$ cat src/rtl/pattern_matcher_if.sv
// Avalon-ST sink/source bundle for pattern_matcher.
// slave is the matcher side, master is the producer/consumer side.
interface pattern_matcher_if #(
  parameter int SYM_W = 8
);
  logic [SYM_W-1:0] snk_data_i;
  logic             snk_valid_i;
  logic             snk_sop_i;
  logic             snk_eop_i;
  logic             snk_ready_o;
  logic [SYM_W-1:0] src_data_o;
  logic             src_valid_o;
  logic             src_sop_o;
  logic             src_eop_o;
  logic             src_match_o;
  logic             src_ready_i;

  modport slave (
    input  snk_data_i, snk_valid_i,
    input  snk_sop_i, snk_eop_i,
    input  src_ready_i,
    output snk_ready_o,
    output src_data_o, src_valid_o,
    output src_sop_o, src_eop_o,
    output src_match_o
  );

  modport master (
    output snk_data_i, snk_valid_i,
    output snk_sop_i, snk_eop_i,
    output src_ready_i,
    input  snk_ready_o,
    input  src_data_o, src_valid_o,
    input  src_sop_o, src_eop_o,
    input  src_match_o
  );
endinterface

$ cat src/rtl/pattern_matcher.sv
// Streaming key-pattern detector with one-stage forwarding and eop match tag.
// Define PATTERN_MATCHER_CNT_EN to build the matched-packet counter.
module pattern_matcher #(
  parameter int SYM_W    = 8,
  parameter int PAT_SYMS = 12,
  parameter int CNT_W    = 16
) (
  input  logic                        clk_i,
  input  logic                        arst_n_i,
  input  logic [0:PAT_SYMS*SYM_W-1]   pattern_i,
  input  logic                        enable_i,
  pattern_matcher_if.slave            st,
  output logic [CNT_W-1:0]            match_cnt_o
);

  localparam int PW = PAT_SYMS * SYM_W;
  localparam int HW = (PAT_SYMS - 1) * SYM_W;
  localparam int FW = $clog2(PAT_SYMS);
  localparam logic [FW-1:0] FILL_MAX = FW'(PAT_SYMS - 1);

  typedef enum logic {IDLE, PKT} state_e;

  state_e           state_q, state_d;
  logic [PW-1:0]    pat_q, pat_d;
  logic             en_q, en_d;
  logic             sticky_q, sticky_d;
  logic [HW-1:0]    hist_q, hist_d;
  logic [FW-1:0]    fill_q, fill_d;
  logic [SYM_W-1:0] data_q, data_d;
  logic             valid_q, valid_d;
  logic             sop_q, sop_d;
  logic             eop_q, eop_d;
  logic             match_q, match_d;

  logic acc;
  logic hit;
  logic fwd;
  logic mflag;

  assign st.snk_ready_o = st.src_ready_i | ~valid_q;
  assign acc = st.snk_valid_i & st.snk_ready_o;

  // window = oldest history symbol first, matching pattern symbol 0 first
  assign hit = en_q && (fill_q == FILL_MAX) &&
               ({hist_q, st.snk_data_i} == pat_q);

  assign st.src_data_o  = data_q;
  assign st.src_valid_o = valid_q;
  assign st.src_sop_o   = sop_q;
  assign st.src_eop_o   = eop_q;
  assign st.src_match_o = match_q;

  always_ff @(posedge clk_i or negedge arst_n_i) begin
    if (!arst_n_i) state_q <= IDLE;
    else           state_q <= state_d;
  end

  always_comb begin
    state_d  = state_q;
    pat_d    = pat_q;
    en_d     = en_q;
    sticky_d = sticky_q;
    hist_d   = hist_q;
    fill_d   = fill_q;
    data_d   = data_q;
    valid_d  = valid_q;
    sop_d    = sop_q;
    eop_d    = eop_q;
    match_d  = match_q;
    fwd      = 1'b0;
    mflag    = 1'b0;

    if (st.snk_ready_o) valid_d = 1'b0;

    if (acc) begin
      unique case (1'b1)
        st.snk_sop_i: begin
          pat_d    = pattern_i;
          en_d     = enable_i;
          hist_d   = HW'(st.snk_data_i);
          fill_d   = FW'(1);
          sticky_d = 1'b0;
          state_d  = st.snk_eop_i ? IDLE : PKT;
          fwd      = 1'b1;
        end
        (!st.snk_sop_i && state_q == PKT): begin
          hist_d   = {hist_q[HW-SYM_W-1:0], st.snk_data_i};
          fill_d   = (fill_q == FILL_MAX) ? fill_q : fill_q + 1'b1;
          sticky_d = sticky_q | hit;
          mflag    = sticky_q | hit;
          if (st.snk_eop_i) state_d = IDLE;
          fwd      = 1'b1;
        end
        default: ;
      endcase
    end

    if (fwd) begin
      valid_d = 1'b1;
      data_d  = st.snk_data_i;
      sop_d   = st.snk_sop_i;
      eop_d   = st.snk_eop_i;
      match_d = st.snk_eop_i & mflag;
    end
  end

  always_ff @(posedge clk_i or negedge arst_n_i) begin
    if (!arst_n_i) begin
      pat_q    <= '0;
      en_q     <= 1'b0;
      sticky_q <= 1'b0;
      hist_q   <= '0;
      fill_q   <= '0;
      data_q   <= '0;
      valid_q  <= 1'b0;
      sop_q    <= 1'b0;
      eop_q    <= 1'b0;
      match_q  <= 1'b0;
    end else begin
      pat_q    <= pat_d;
      en_q     <= en_d;
      sticky_q <= sticky_d;
      hist_q   <= hist_d;
      fill_q   <= fill_d;
      data_q   <= data_d;
      valid_q  <= valid_d;
      sop_q    <= sop_d;
      eop_q    <= eop_d;
      match_q  <= match_d;
    end
  end

`ifdef PATTERN_MATCHER_CNT_EN
  logic [CNT_W-1:0] cnt_q;

  always_ff @(posedge clk_i or negedge arst_n_i) begin
    if (!arst_n_i) begin
      cnt_q <= '0;
    end else if (valid_q & st.src_ready_i & eop_q & match_q) begin
      cnt_q <= cnt_q + 1'b1;
    end
  end

  assign match_cnt_o = cnt_q;
`else
  assign match_cnt_o = '0;
`endif

endmodule

$ cat src/flat_wrapper.sv
// flat-port wrapper written by rule: the top's interface ports become plain ports
module pattern_matcher_flat 
#(
  parameter int SYM_W    = 8,
  parameter int PAT_SYMS = 12,
  parameter int CNT_W    = 16
)
  (clk_i, arst_n_i, pattern_i, enable_i, match_cnt_o, st_snk_data_i, st_snk_valid_i, st_snk_sop_i, st_snk_eop_i, st_src_ready_i, st_snk_ready_o, st_src_data_o, st_src_valid_o, st_src_sop_o, st_src_eop_o, st_src_match_o);
  pattern_matcher_if #(.SYM_W(SYM_W)) st_i ();
  input  logic clk_i;
  input  logic arst_n_i;
  input  logic [0:PAT_SYMS*SYM_W-1] pattern_i;
  input  logic enable_i;
  output logic [CNT_W-1:0] match_cnt_o;
  input wire logic [$bits(st_i.snk_data_i)-1:0] st_snk_data_i;
  input wire logic [$bits(st_i.snk_valid_i)-1:0] st_snk_valid_i;
  input wire logic [$bits(st_i.snk_sop_i)-1:0] st_snk_sop_i;
  input wire logic [$bits(st_i.snk_eop_i)-1:0] st_snk_eop_i;
  input wire logic [$bits(st_i.src_ready_i)-1:0] st_src_ready_i;
  output wire logic [$bits(st_i.snk_ready_o)-1:0] st_snk_ready_o;
  output wire logic [$bits(st_i.src_data_o)-1:0] st_src_data_o;
  output wire logic [$bits(st_i.src_valid_o)-1:0] st_src_valid_o;
  output wire logic [$bits(st_i.src_sop_o)-1:0] st_src_sop_o;
  output wire logic [$bits(st_i.src_eop_o)-1:0] st_src_eop_o;
  output wire logic [$bits(st_i.src_match_o)-1:0] st_src_match_o;
  assign st_i.snk_data_i = st_snk_data_i;
  assign st_i.snk_valid_i = st_snk_valid_i;
  assign st_i.snk_sop_i = st_snk_sop_i;
  assign st_i.snk_eop_i = st_snk_eop_i;
  assign st_i.src_ready_i = st_src_ready_i;
  assign st_snk_ready_o = st_i.snk_ready_o;
  assign st_src_data_o = st_i.src_data_o;
  assign st_src_valid_o = st_i.src_valid_o;
  assign st_src_sop_o = st_i.src_sop_o;
  assign st_src_eop_o = st_i.src_eop_o;
  assign st_src_match_o = st_i.src_match_o;
  pattern_matcher #(.SYM_W(SYM_W), .PAT_SYMS(PAT_SYMS), .CNT_W(CNT_W)) u_core (.clk_i(clk_i), .arst_n_i(arst_n_i), .pattern_i(pattern_i), .enable_i(enable_i), .st(st_i), .match_cnt_o(match_cnt_o));
endmodule
$ cat config.mk
export PLATFORM = ihp-sg13g2
export DESIGN_NAME = pattern_matcher_flat
export DESIGN_NICKNAME = d
export VERILOG_FILES = /design/src/rtl/pattern_matcher_if.sv /design/src/rtl/pattern_matcher.sv /design/src/flat_wrapper.sv
export SDC_FILE = /design/constraint.sdc
export NUM_CORES = 1
export LEC_CHECK = 0
export BUFFER_PORTS_ARGS = -buffer_cell sg13g2_buf_2
export CORE_UTILIZATION = 53
export DETAILED_ROUTE_END_ITERATION = 12
export GPL_ROUTABILITY_DRIVEN = 0
export GPL_TIMING_DRIVEN = 0
export PLACE_DENSITY = 0.78
export SLEW_MARGIN = 20
export SYNTH_ARGS = -nofsm -noshare
export SYNTH_HDL_FRONTEND = slang
export SYNTH_SLANG_ARGS = --single-unit
$ cat constraint.sdc
create_clock -name clk_i -period 2.6 [get_ports clk_i]
set_input_delay 0.39 -clock clk_i [delete_from_list [all_inputs] [get_ports clk_i]]
set_output_delay 0.39 -clock clk_i [all_outputs]
set_load 0.1 [all_outputs]
After elaboration in Yosys (flattened, before gate mapping). Cells that the tools add are included.

Flip-flop bits (word level): 203. Input port bits: 111. Output and inout port bits: 29. Logic and storage cells: 45.

Add/subtract/negate cells: 1. Eq/ne operators: 4. Muxes and demuxes: 13. Bitwise logic cells: 5. Reductions and logical operators: 11.

Operators with widths (number): $pmux W88 S2 (1); $eq A96 B96 Y1 (1); $mux W1 (8); $pmux W4 S2 (1); $reduce_and A3 Y1 (2); $add A4 B1 Y4 const B (1); $eq A4 B4 Y1 const B (1); $mux W4 (1); $ne A2 B2 Y1 const B (2); $pmux W1 S2 (2); $reduce_and A2 Y1 (2); $reduce_bool A2 Y1 (2); $logic_and A1 B1 Y1 (3); $and A1 B1 Y1 (2); $or A1 B1 Y1 (2); $reduce_or A2 Y1 (1); $logic_not A1 Y1 (1); $not A1 Y1 (1).

Logic depth before layout (Yosys ltp). Gate-level depths: netlist of the first run.

Depth in word-level cells: 7. Gate-level depth with buffers: 9.

Worst setup path before layout of the first run. OpenSTA, ideal clock, no wires.

Path kind: register to register. From: reg u_core.valid_q (netlist: u_core.st.src_valid_o). To: reg u_core.pat_q[77]. Library setup time: 122 ps. Arrival time: 1877 ps. Required time: 2478 ps. Slack: 601 ps. Cell stages (with the launch flop): 8. Path buffers: 3. Clock period less this slack: 1999 ps. Cells stage by stage: dfrbpq_1 nand2b_1 and2_1 buf_2 nand2_1 buf_2 buf_2 mux2_1.

Word-level cells in the longest chain between the ends: 4.

RTL lines: start, declared (line pattern_matcher.sv:30) `logic valid_q, valid_d;`; start signal, assigned (line pattern_matcher.sv:126) `valid_q <= valid_d;`; $not A1 Y1 (line pattern_matcher.sv:40) `assign st.snk_ready_o = st.src_ready_i | ~valid_q;`; $or A1 B1 Y1 (line pattern_matcher.sv:40); via st_snk_ready_o (line flat_wrapper.sv:20) `output wire logic [$bits(st_i.snk_ready_o)-1:0] st_snk_ready_o;`; $and A1 B1 Y1 (line pattern_matcher.sv:41) `assign acc = st.snk_valid_i & st.snk_ready_o;`; $reduce_and A2 Y1 (no line); end signal, assigned (line pattern_matcher.sv:120) `pat_q <= pat_d;`; end, declared (line pattern_matcher.sv:24) `logic [PW-1:0] pat_q, pat_d;`.

The timed path passes the listed nets, and every way through them passes these cells. A chain may end at the register's enable or synchronous reset.

Final worst setup path of the first run.
From: reg u_core.state_q. To: reg u_core.hist_q[12].

Word-level cells in the longest chain between the ends: 3. Elaborated cells on any way between the ends: 4.

RTL lines: start, declared (line pattern_matcher.sv:23) `state_e state_q, state_d;`; start signal, assigned (line pattern_matcher.sv:55) `else state_q <= state_d;`; $logic_and A1 B1 Y1 (*) (line pattern_matcher.sv:86) `(!st.snk_sop_i && state_q == PKT): begin`; $reduce_bool A2 Y1 (no line); $reduce_and A2 Y1 (no line); end signal, assigned (line pattern_matcher.sv:123) `hist_q <= hist_d;`; end, declared (line pattern_matcher.sv:27) `logic [HW-1:0] hist_q, hist_d;`.

Mark *: on every way between the ends. The rest lies on a longest branch, timed or not. The select of a mux whose other input is x is not followed.

==> results_dict.tcl, run 1 <==
set metrics [dict create \
    outcome "complete, but fails checks" \
    violations "max-fanout violations" \
    critical_path_depth 10 \
    htreeDepth 5 \
    p_leak_nw 787 \
    synth.area.top_cells "dfrbpq_1 60%, mux2_1 12%, a22oi_1 4.7%, inv_1 3.0%, xnor2_1 2.9%" \
    combinationalPowerShare_pct 12.2 \
    num_vias 6743 \
    path_buf_inv 7 \
    grt_pass1_vias 7001 \
    synth_area_sq_um 16000 \
    hold_viol 0 \
    worst_r2r_path_depth 10 \
    synthTopCellsByCount "195 x dfrbpq_1, 105 x mux2_1, 87 x inv_1" \
    drv_cap 0 \
    tap_cells 0 \
    crit_family "buffers and inverters" \
    path_common_cell "buf_1" \
    cts_made_buffers 49 \
    p_int_mw 6.86 \
    initial_core_util_pct 54.2 \
    yosysMostFrequentCell "dfrbpq_1" \
    end_kind "register" \
    numPortBuffers 122 \
    wl_metal4_mm 1.85 \
    slowest_stage "dfrbpq_1" \
    fmax_ghz 0.526 \
    grtUsageTotal_pct 11.2 \
    gr-total-overflow 0 \
    register_area_sq_um 9550 \
    pwr_density_cell_nw_per_um2 448 \
    post_cts_resized 0 \
    clk_latency_ns 0.39 \
    yosys_warnings 1 \
    chipHeight_um 209 \
    core_sq_um 29500 \
    clkTransAtPathRegs_ns 0.03 \
    diodes 0 \
    drv_fanout 1 \
    ys_types 26 \
    ys_seq_elements 195 \
    cp_max_fo 8 \
    seq_area_frac_synth_pct 59.8 \
    fin_skew_ns 0.0291 \
    cp_slowest_stage_delay_ns 0.24 \
    netlist.area_leader.share_pct 59.8 \
    area_delta_synth_final_pct 20.3 \
    power_frac_seq_pct 55.9 \
    route.metal3.wl_mm 16.7 \
    drc_errors 0 \
    antenna_found_initial 0 \
    rsz0062_at_grt "false" \
    drv_slew 0 \
    final_nets 1155 \
    path_cells "nor2b_2 > buf_8 > buf_1 > and3_2 > buf_8 > buf_1 > buf_1 > buf_1 > a22oi_1 > inv_1" \
    firstDrtPassIters 5 \
    root_buffer "buf_8" \
    rows 45 \
    grt_first_pass_wirelength_mm 52.9 \
    drive_gt1_share_pct 19.4 \
    vdd_drop_max_mv 8.17 \
    ios 140 \
    wl_per_cell_um 34.7 \
    setup_ws_ns 0.699 \
    dpl_worst_slack_ns 0.440 \
    fillCellCount 1359 \
    fin_crit_ns 1.90 \
    cts_hold_buf 0 \
    final_util_pct 65.2 \
    multi_input_area_sq_um 5390 \
    power.switching_mw 1.75 \
    wl_mm 36.2 \
    holdPathStages 2 \
    setup_viol 0 \
    wl_metal2_mm 17.6 \
    avgSynthCellArea_sq_um 20.3 \
    synth_ff_type "dfrbpq_1" \
    die_area_sq_um 43500 \
    hold_class "in2reg" \
    min_period_over_period_pct 73.1 \
    p_clk_share_pct 32.0 \
    die_x_um 209 \
    max-slew-margin-rel_pct 85.0 \
    clock_path_buffers 3 \
    required_ns 2.85 \
    yosysTopAreaCell "dfrbpq_1" \
    cts_sinks 195 \
    p_sw_share_pct 20.3 \
    cts_tree "done" \
    vias_per_cell 6.45 \
    worst_pin_slew_ns 0.377 \
    synthCells 787 \
    hpwl_mm 28.7 \
    crit_type "reg2reg" \
    cp-start-kind "register" \
    dr.first_iter.drc_count 502 \
    cts_setup_buffers 0 \
    ant_nets 0 \
    critPathArrivalTime_ns 2.15 \
    grt_max_degree 17 \
]
## worst paths after layout
| path | startpoint | end | slack [ns] |
|---|---|---|---|
| setup / recovery | u_core.state_q$_DFFE_PN0P_ | u_core.hist_q[12]$_DFFE_PN0P_ | 0.70 |
| hold / removal | st_snk_sop_i | u_core.fill_q[3]$_DFFE_PN0P_ | 0.14 |
| setup reg to reg | u_core.state_q$_DFFE_PN0P_ | u_core.hist_q[12]$_DFFE_PN0P_ | 0.70 |
| hold reg to reg | u_core.sticky_q$_DFFE_PN0P_ | u_core.sticky_q$_DFFE_PN0P_ | 0.29 |
| max in group asynchronous | arst_n_i | u_core.pat_q[28]$_DFFE_PN0P_ | 1.19 |
| min in group asynchronous | arst_n_i | u_core.st.src_valid_o$_DFFE_PN0P_ | 0.58 |
## area by class of cell
type                       instances  area share, %
buffer                            60           2.84
timing repair buffer             191           8.37
clock inverter                     3         0.0850
clock buffer                      49           7.83
tie                               16          0.604
multi-input combinational        444           28.1
inverter                          87           2.47
sequential                       195           49.7
## state kept, by name (all words and copies together) (netlist names), 4 cells and up
name                  count
u_core.fill_q             4
u_core.st.src_data_o      7
u_core.hist_q            81
u_core.pat_q             96
## worst register-to-register path: cells and delay by family (launching register included)
| kind | cells | stage delay, ns |
|---|---|---|
| buf+inv | 7 | 1.06 |
| simple gates | 2 | 0.35 |
| flops | 1 | 0.24 |
| compound gates | 1 | 0.12 |
## layer usage
| layer | GRT usage, % | up-vias | share of wire [%] |
|---|---|---|---|
| Metal5 | 0 | - | 0.13 |
| Metal4 | 0.419 | 6 | 5.1 |
| Metal3 | 18.5 | 240 | 46 |
| Metal2 | 26.5 | 3170 | 49 |
| Metal1 | - | 3327 | - |
## kinds of logic after synthesis
group	after synthesis	share of synthesized area (%)
other cells	1	0.0454
flops	195	59.8
simple gates	175	9.94
buf+inv	147	6.38
xor+xnor	51	4.64
mux	105	11.9
compound gates	113	7.25
## power groups by stage
| stage | clock network (mW) | logic [mW] | registers [mW] |
|---|---|---|---|
| floorplan | 0 | 0.703 | 4.76 |
| global placement | 0 | 0.987 | 4.86 |
| detailed placement | 0 | 1.04 | 4.84 |
| CTS | 2.75 | 1.05 | 4.81 |
| global route | 2.87 | 1.13 | 4.85 |
| finish | 2.75 | 1.05 | 4.81 |
## cell usage in the layout (no fill, tap or decap)
| cell type | n |
|---|---|
| a21oi_1 | 5 |
| a22oi_1 | 69 |
| mux2_1 | 105 |
| buf_8 | 37 |
| dfrbpq_1 | 195 |
| and2_1 | 2 |
| nor2b_2 | 1 |
| nand2_1 | 60 |
| nor4_2 | 1 |
| nand3_1 | 4 |
| tielo | 16 |
| buf_2 | 147 |
| xor2_1 | 19 |
| and3_2 | 1 |
| nand4_1 | 26 |
| or4_1 | 1 |
| buf_16 | 16 |
| nand2b_1 | 39 |
| buf_1 | 100 |
| a21o_1 | 3 |
| inv_1 | 90 |
| xnor2_1 | 32 |
| nor2b_1 | 20 |
| nor3_1 | 1 |
| nor4_1 | 18 |
| o21ai_1 | 36 |
| and3_1 | 1 |
## through the flow
step,cell area [sq um],hold WS (ns),total power [mW],cells,TNS [ns]
after floorplan,16100,0.261,5.47,802,0
after global placement,17200,0.272,5.85,924,-59.88
after detailed placement,17700,0.276,5.88,993,0
after CTS,19200,0.131,8.61,1045,0
after global routing,19200,0.0582,8.85,1045,0
final,19200,0.136,8.61,1045,0
No activity file was read; power rests on OpenSTA's default activity.
==> inputs of run 2 (changes only) <==
--- a/config.mk
+++ b/config.mk
@@ -6,11 +6,11 @@
 export NUM_CORES = 1
 export LEC_CHECK = 0
 export BUFFER_PORTS_ARGS = -buffer_cell sg13g2_buf_2
-export CORE_UTILIZATION = 53
+export CORE_UTILIZATION = 51
 export DETAILED_ROUTE_END_ITERATION = 12
 export GPL_ROUTABILITY_DRIVEN = 0
 export GPL_TIMING_DRIVEN = 0
-export PLACE_DENSITY = 0.78
+export PLACE_DENSITY = 0.79
 export SLEW_MARGIN = 20
 export SYNTH_ARGS = -nofsm -noshare
 export SYNTH_HDL_FRONTEND = slang
==> constraint.sdc (replaced) <==
create_clock -name clk_i -period 1.6 [get_ports clk_i]
set_input_delay 0.24 -clock clk_i [delete_from_list [all_inputs] [get_ports clk_i]]
set_output_delay 0.24 -clock clk_i [all_outputs]
set_load 0.1 [all_outputs]
==> run 2 against run 1 <==
The flow still finishes with violations (max-fanout violations); via count is 1.1% lower; clock skew is 0.022 ns lower; sequential share of layout area is 1.2 points lower; clock-buffer cell count is 1 higher; cell count stayed put; die area is 3.3% higher; critical endpoint is now u_core.hist_q[11]$_DFFE_PN0P_.
==> results_dict.tcl, run 2 (synthesis gave the netlist of run 1 again) <==
set metrics [dict create \
    worst_pin_slew_ns 0.365 \
    tap_cells 0 \
    required_ns 1.85 \
    clk_latency_ns 0.38 \
    pwr_density_cell_nw_per_um2 717 \
    ios 140 \
    setup_viol 0 \
    core_sq_um 30700 \
    die_area_sq_um 44900 \
    clock_path_buffers 3 \
    top_register "u_core.pat_q" \
    violations "max-fanout violations" \
    grt_max_degree 17 \
    r2r_end "u_core.hist_q[11]$_DFFE_PN0P_" \
    final_common_cell "dfrbpq_1" \
    reg2reg_from "u_core.state_q$_DFFE_PN0P_" \
    rows 46 \
    clkTransAtPathRegs_ns 0.03 \
    cts_tree "done" \
    firstDrtPassIters 4 \
    dpl_worst_slack_ns -0.521 \
    ant_nets 0 \
    antenna_found_initial 0 \
    drv_fanout 1 \
    p_leak_nw 852 \
    largest_reg_flops 96 \
    cts_sinks 195 \
    maxUsedRoutingLayer "Metal5" \
    grt_first_pass_wirelength_mm 53.7 \
    root_buffer "buf_8" \
    num_vias 6668 \
    drc_errors 0 \
    design_area_sq_um 19700 \
    cts_setup_buffers 0 \
    rsz0062_at_grt "false" \
    crit_type "reg2reg" \
    wl_mm 36.6 \
    end_kind "register" \
    cp_max_fo 8 \
    final_nets 1154 \
    htreeDepth 5 \
    final_util_pct 64.1 \
    critPathCapture "u_core.hist_q[11]$_DFFE_PN0P_" \
    hold_viol 0 \
    wl_metal2_mm 18.0 \
    dr.first_iter.drc_count 385 \
    grt_pass1_vias 7006 \
    wl_metal4_mm 1.73 \
    die_x_um 212 \
    finalPower_mw 14.1 \
    drv_slew 0 \
    area_delta_synth_final_pct 23.2 \
    fin_skew_ns 0.00755 \
    drive_gt1_share_pct 21.5 \
    numPortBuffers 122 \
    vias_per_cell 6.38 \
    hold_class "in2reg" \
    fin_crit_ns 1.55 \
    min_period_over_period_pct 96.9 \
    route.metal3.wl_mm 16.8 \
    drv_cap 0 \
    fmax_ghz 0.645 \
    reg2reg_slack_ns 0.05 \
    max-slew-margin-rel_pct 85.5 \
    placed_cell_area_sq_um 18100 \
    initial_core_util_pct 52.0 \
    critPathArrivalTime_ns 1.80 \
    chipHeight_um 212 \
    diodes 0 \
    worst_r2r_path_depth 10 \
    layout_common_cells "193 x dfrbpq_1, 141 x buf_2, 105 x mux2_1" \
    fin_tns_setup_ns 0 \
    cp-startpoint "u_core.state_q$_DFFE_PN0P_" \
    grtUsageTotal_pct 10.9 \
    outcome "complete, but fails checks" \
    wl_per_cell_um 35.0 \
    setup_ws_ns 0.0489 \
    min-delay-start "pattern_i[63]" \
    cp-start-kind "register" \
    cts_made_buffers 49 \
    vdd_drop_max_mv 6.20 \
    hpwl_mm 29.0 \
    gr-total-overflow 0 \
]
run 2: cell count changes in the layout (fill, tap and decap cells not counted):
cell,delta
buf_1,-19
buf_8,+17
buf_2,-6
buf_16,+4
buf_4,+4
dfrbpq_1,-2
dfrbpq_2,+2
nor4_1,-1
nor4_2,+1
run 2: per-stage QoR:
stage | cells | hold WS (ns)
finish | 1045 | 0.0548
floorplan | 802 | 0.261
CTS | 1045 | 0.0294
detailed placement | 992 | 0.280
global placement | 924 | 0.273
global route | 1045 | 0.00924
run 2: worst max-delay path: stages, from the launching register on:
cell and delay [ns]:
dfrbpq_2 0.22, nor2b_2 0.13, buf_8 0.09, buf_4 0.11, and3_2 0.17, buf_8 0.08
buf_4 0.11, buf_1 0.12, buf_1 0.22, a22oi_1 0.12, inv_1 0.06
run 2: area by class of cell:
cell class | instances | area [sq um]
Tie cell | 16 | 116
Multi-Input combinational cell | 444 | 5410
Clock inverter | 3 | 16.3
Clock buffer | 50 | 1510
Buffer | 60 | 938
Sequential cell | 195 | 9560
Fill cell | 1407 | 11000
Timing Repair Buffer | 190 | 1660
Inverter | 87 | 474
run 2: layer usage:
| metal | GRT usage, % | up-vias |
|---|---|---|
| Metal1 | - | 3333 |
| Metal2 | 26.2 | 3115 |
| Metal3 | 17.8 | 217 |
| Metal4 | 0.266 | 3 |
| Metal5 | 0 | - |
run 2: worst min-delay path by stage:
stage | end | slack (ns) | cells after the start
after CTS | u_core.pat_q[33]$_DFFE_PN0P_ | 0.03 | 2
after global placement | u_core.sticky_q$_DFFE_PN0P_ | 0.27 | 2
after detailed placement | u_core.hist_q[69]$_DFFE_PN0P_ | 0.28 | 2
after global routing | u_core.pat_q[32]$_DFFE_PN0P_ | 0.009 | 2
final | u_core.pat_q[32]$_DFFE_PN0P_ | 0.05 | 2
after floorplan | u_core.sticky_q$_DFFE_PN0P_ | 0.26 | 2
run 2: report_power, final:
part | switching (mW) | total, mW | internal [mW]
clock | 1.49 | 4.47 | 2.98
sequential | 0.421 | 7.83 | 7.41
combinational | 0.959 | 1.81 | 0.849
run 2: timing repair:
action / CTS / global route
resized for setup: 12 / 13
pin swaps: 3 / 3
hold buffers: 0 / 0
endpoints found under the setup margin: 150 / 88
==> inputs of run 3 (changes only) <==
--- a/config.mk
+++ b/config.mk
@@ -6,6 +6,7 @@
 export NUM_CORES = 1
 export LEC_CHECK = 0
 export BUFFER_PORTS_ARGS = -buffer_cell sg13g2_buf_2
+export CORE_MARGIN = 20
 export CORE_UTILIZATION = 51
 export DETAILED_ROUTE_END_ITERATION = 12
 export GPL_ROUTABILITY_DRIVEN = 0
==> run 3 against run 2 <==
The flow still finishes with violations (max-fanout violations); combinational power hardly changed; cell count is the same; design area barely moved; highest routed layer unchanged.
==> results_dict.tcl, run 3 (synthesis gave the netlist of run 1 again) <==
set metrics [dict create \
    cts_tree "done" \
    whs_endpoint "u_core.pat_q[60]$_DFFE_PN0P_" \
    wl_metal2_mm 18.5 \
    crit_family "buffers and inverters" \
    ios 140 \
    reg2reg_from "u_core.st.src_valid_o$_DFFE_PN0P_" \
    cts_made_buffers 49 \
    wl_per_cell_um 35.1 \
    grtUsageTotal_pct 10.4 \
    combinationalPowerShare_pct 12.8 \
    final_common_cell "dfrbpq_1" \
    antenna_found_initial 0 \
    drive_gt1_share_pct 21.2 \
    rows 46 \
    p_int_mw 11.2 \
    holdPathStages 2 \
    die_area_sq_um 47100 \
    dr.first_iter.drc_count 428 \
    htreeDepth 5 \
    root_buffer "buf_8" \
    hpwl_mm 29.4 \
    top_register "u_core.pat_q" \
    cp_slowest_stage_delay_ns 0.18 \
    clk_latency_ns 0.37 \
    final_nets 1154 \
    fmax_ghz 0.659 \
    tap_cells 0 \
    die_x_um 217 \
    rsz0062_at_grt "true" \
    diodes 0 \
    worst_pin_slew_ns 0.397 \
    numPortBuffers 122 \
    reg2reg_slack_ns 0.08 \
    wl_metal4_mm 1.51 \
    initial_core_util_pct 52.0 \
    setup_viol 0 \
    path_buf_inv 6 \
    cts_sinks 195 \
    crit_type "reg2reg" \
    area_delta_synth_final_pct 23.2 \
    power.switching_mw 2.84 \
    drc_errors 0 \
    gr-total-overflow 0 \
    critPathArrivalTime_ns 1.74 \
    fin_crit_ns 1.52 \
    dp.cells 991 \
    power_frac_seq_pct 55.6 \
    p_clk_share_pct 31.5 \
    grt_pass1_vias 6875 \
    max-slew-margin-rel_pct 84.2 \
    drv_cap 0 \
    route.metal3.wl_mm 16.7 \
    min-delay-start "pattern_i[35]" \
    layout_common_cells "193 x dfrbpq_1, 139 x buf_2, 105 x mux2_1" \
    outcome "complete, but fails checks" \
    cp-start-kind "register" \
    hold_viol 0 \
    core_sq_um 30700 \
    drv_fanout 1 \
    grt_max_degree 17 \
    r2r_end "u_core.hist_q[60]$_DFFE_PN0P_" \
    ant_nets 0 \
    wl_mm 36.7 \
    drv_slew 0 \
    cp-startpoint "u_core.st.src_valid_o$_DFFE_PN0P_" \
    finalPower_mw 14.1 \
    num_vias 6683 \
    min_period_over_period_pct 94.9 \
    chipHeight_um 217 \
    design_area_sq_um 19700 \
    fin_skew_ns 0.00714 \
    slowest_stage "dfrbpq_2" \
    hold_class "in2reg" \
    largest_reg_flops 96 \
    end_kind "register" \
    path_cells "nand2b_1 > and2_1 > buf_2 > o21ai_1 > buf_2 > buf_8 > buf_4 > buf_8 > buf_1 > nand2_1 > o21ai_1" \
    cp_max_fo 8 \
    violations "max-fanout violations" \
    clkTransAtPathRegs_ns 0.03 \
    p_sw_share_pct 20.1 \
    firstDrtPassIters 5 \
    vdd_drop_max_mv 11.0 \
    vias_per_cell 6.40 \
    fin_cells 1045 \
    worst_r2r_path_depth 11 \
    grt_first_pass_wirelength_mm 54.2 \
    required_ns 1.83 \
    pwr_density_cell_nw_per_um2 715 \
    placed_cell_area_sq_um 18100 \
    clock_path_buffers 3 \
    p_leak_nw 852 \
    cts_setup_buffers 0 \
]
run 3: cell count changes in the layout (fill, tap and decap cells not counted), sizes merged:
cell / change
buf: -1
dlygate4sd3: +1
run 3: worst reg2reg max path, stage delays in order (launching register included):
cell,delay (ns)
dfrbpq_2,0.18
nand2b_1,0.13
and2_1,0.11
buf_2,0.10
o21ai_1,0.05
buf_2,0.15
buf_8,0.10
buf_4,0.15
buf_8,0.10
buf_1,0.16
nand2_1,0.09
o21ai_1,0.05
run 3: timing repair:
action,4_1_cts,5_1_grt
endpoints found under the hold margin,1,0
resized for setup,12,11
pin swaps,3,2
hold buffers,1,0
endpoints found under the setup margin,149,70
run 3: layout make-up:
cell class,instances,area [sq um]
Fill cell,1425,11000
Multi-Input combinational cell,444,5390
Buffer,60,938
Clock buffer,50,1510
Timing Repair Buffer,190,1670
Inverter,87,474
Clock inverter,3,16.3
Tie cell,16,116
Sequential cell,195,9560
run 3: stage by stage:
step                util, %  worst slack [ns]  hold slack, ns  TNS, ns
floorplan                 -            -0.122           0.261   -20.61
global placement       57.2             -1.18           0.274  -222.93
detailed placement     58.8            -0.533           0.280   -53.16
CTS                    64.0           0.00861          0.0309        0
global route           64.1           -0.0319          0.0308  -0.0329
finish                 64.1            0.0823          0.0607        0
run 3: power groups by stage:
stage	combinational (mW)	sequential [mW]	clock, mW
floorplan	1.23	7.74	0
global placement	1.67	7.91	0
detailed placement	1.77	7.88	0
CTS	1.79	7.83	4.45
global route	1.93	7.90	4.65
finish	1.81	7.83	4.44
run 3: worst max-delay path by stage:
stage | endpoint | slack (ns) | cells after the start
6_report | u_core.hist_q[60]$_DFFE_PN0P_ | 0.08 | 11
5_1_grt | u_core.st.src_match_o$_DFFE_PN0P_ | -0.03 | 6
4_1_cts | u_core.pat_q[4]$_DFFE_PN0P_ | 0.009 | 9
3_5_place_dp | u_core.pat_q[59]$_DFFE_PN0P_ | -0.53 | 10
3_3_place_gp | u_core.pat_q[83]$_DFFE_PN0P_ | -1.18 | 1
2_1_floorplan | u_core.hist_q[77]$_DFFE_PN0P_ | -0.12 | 8
run 3: metal layers:
layer   GRT usage (%)  vias up  part of all wire [%]
Metal5              0        -                 0.068
Metal4          0.215        5                   4.1
Metal3           16.7      233                    45
Metal2           25.5     3105                    50
Metal1              -     3340                     -
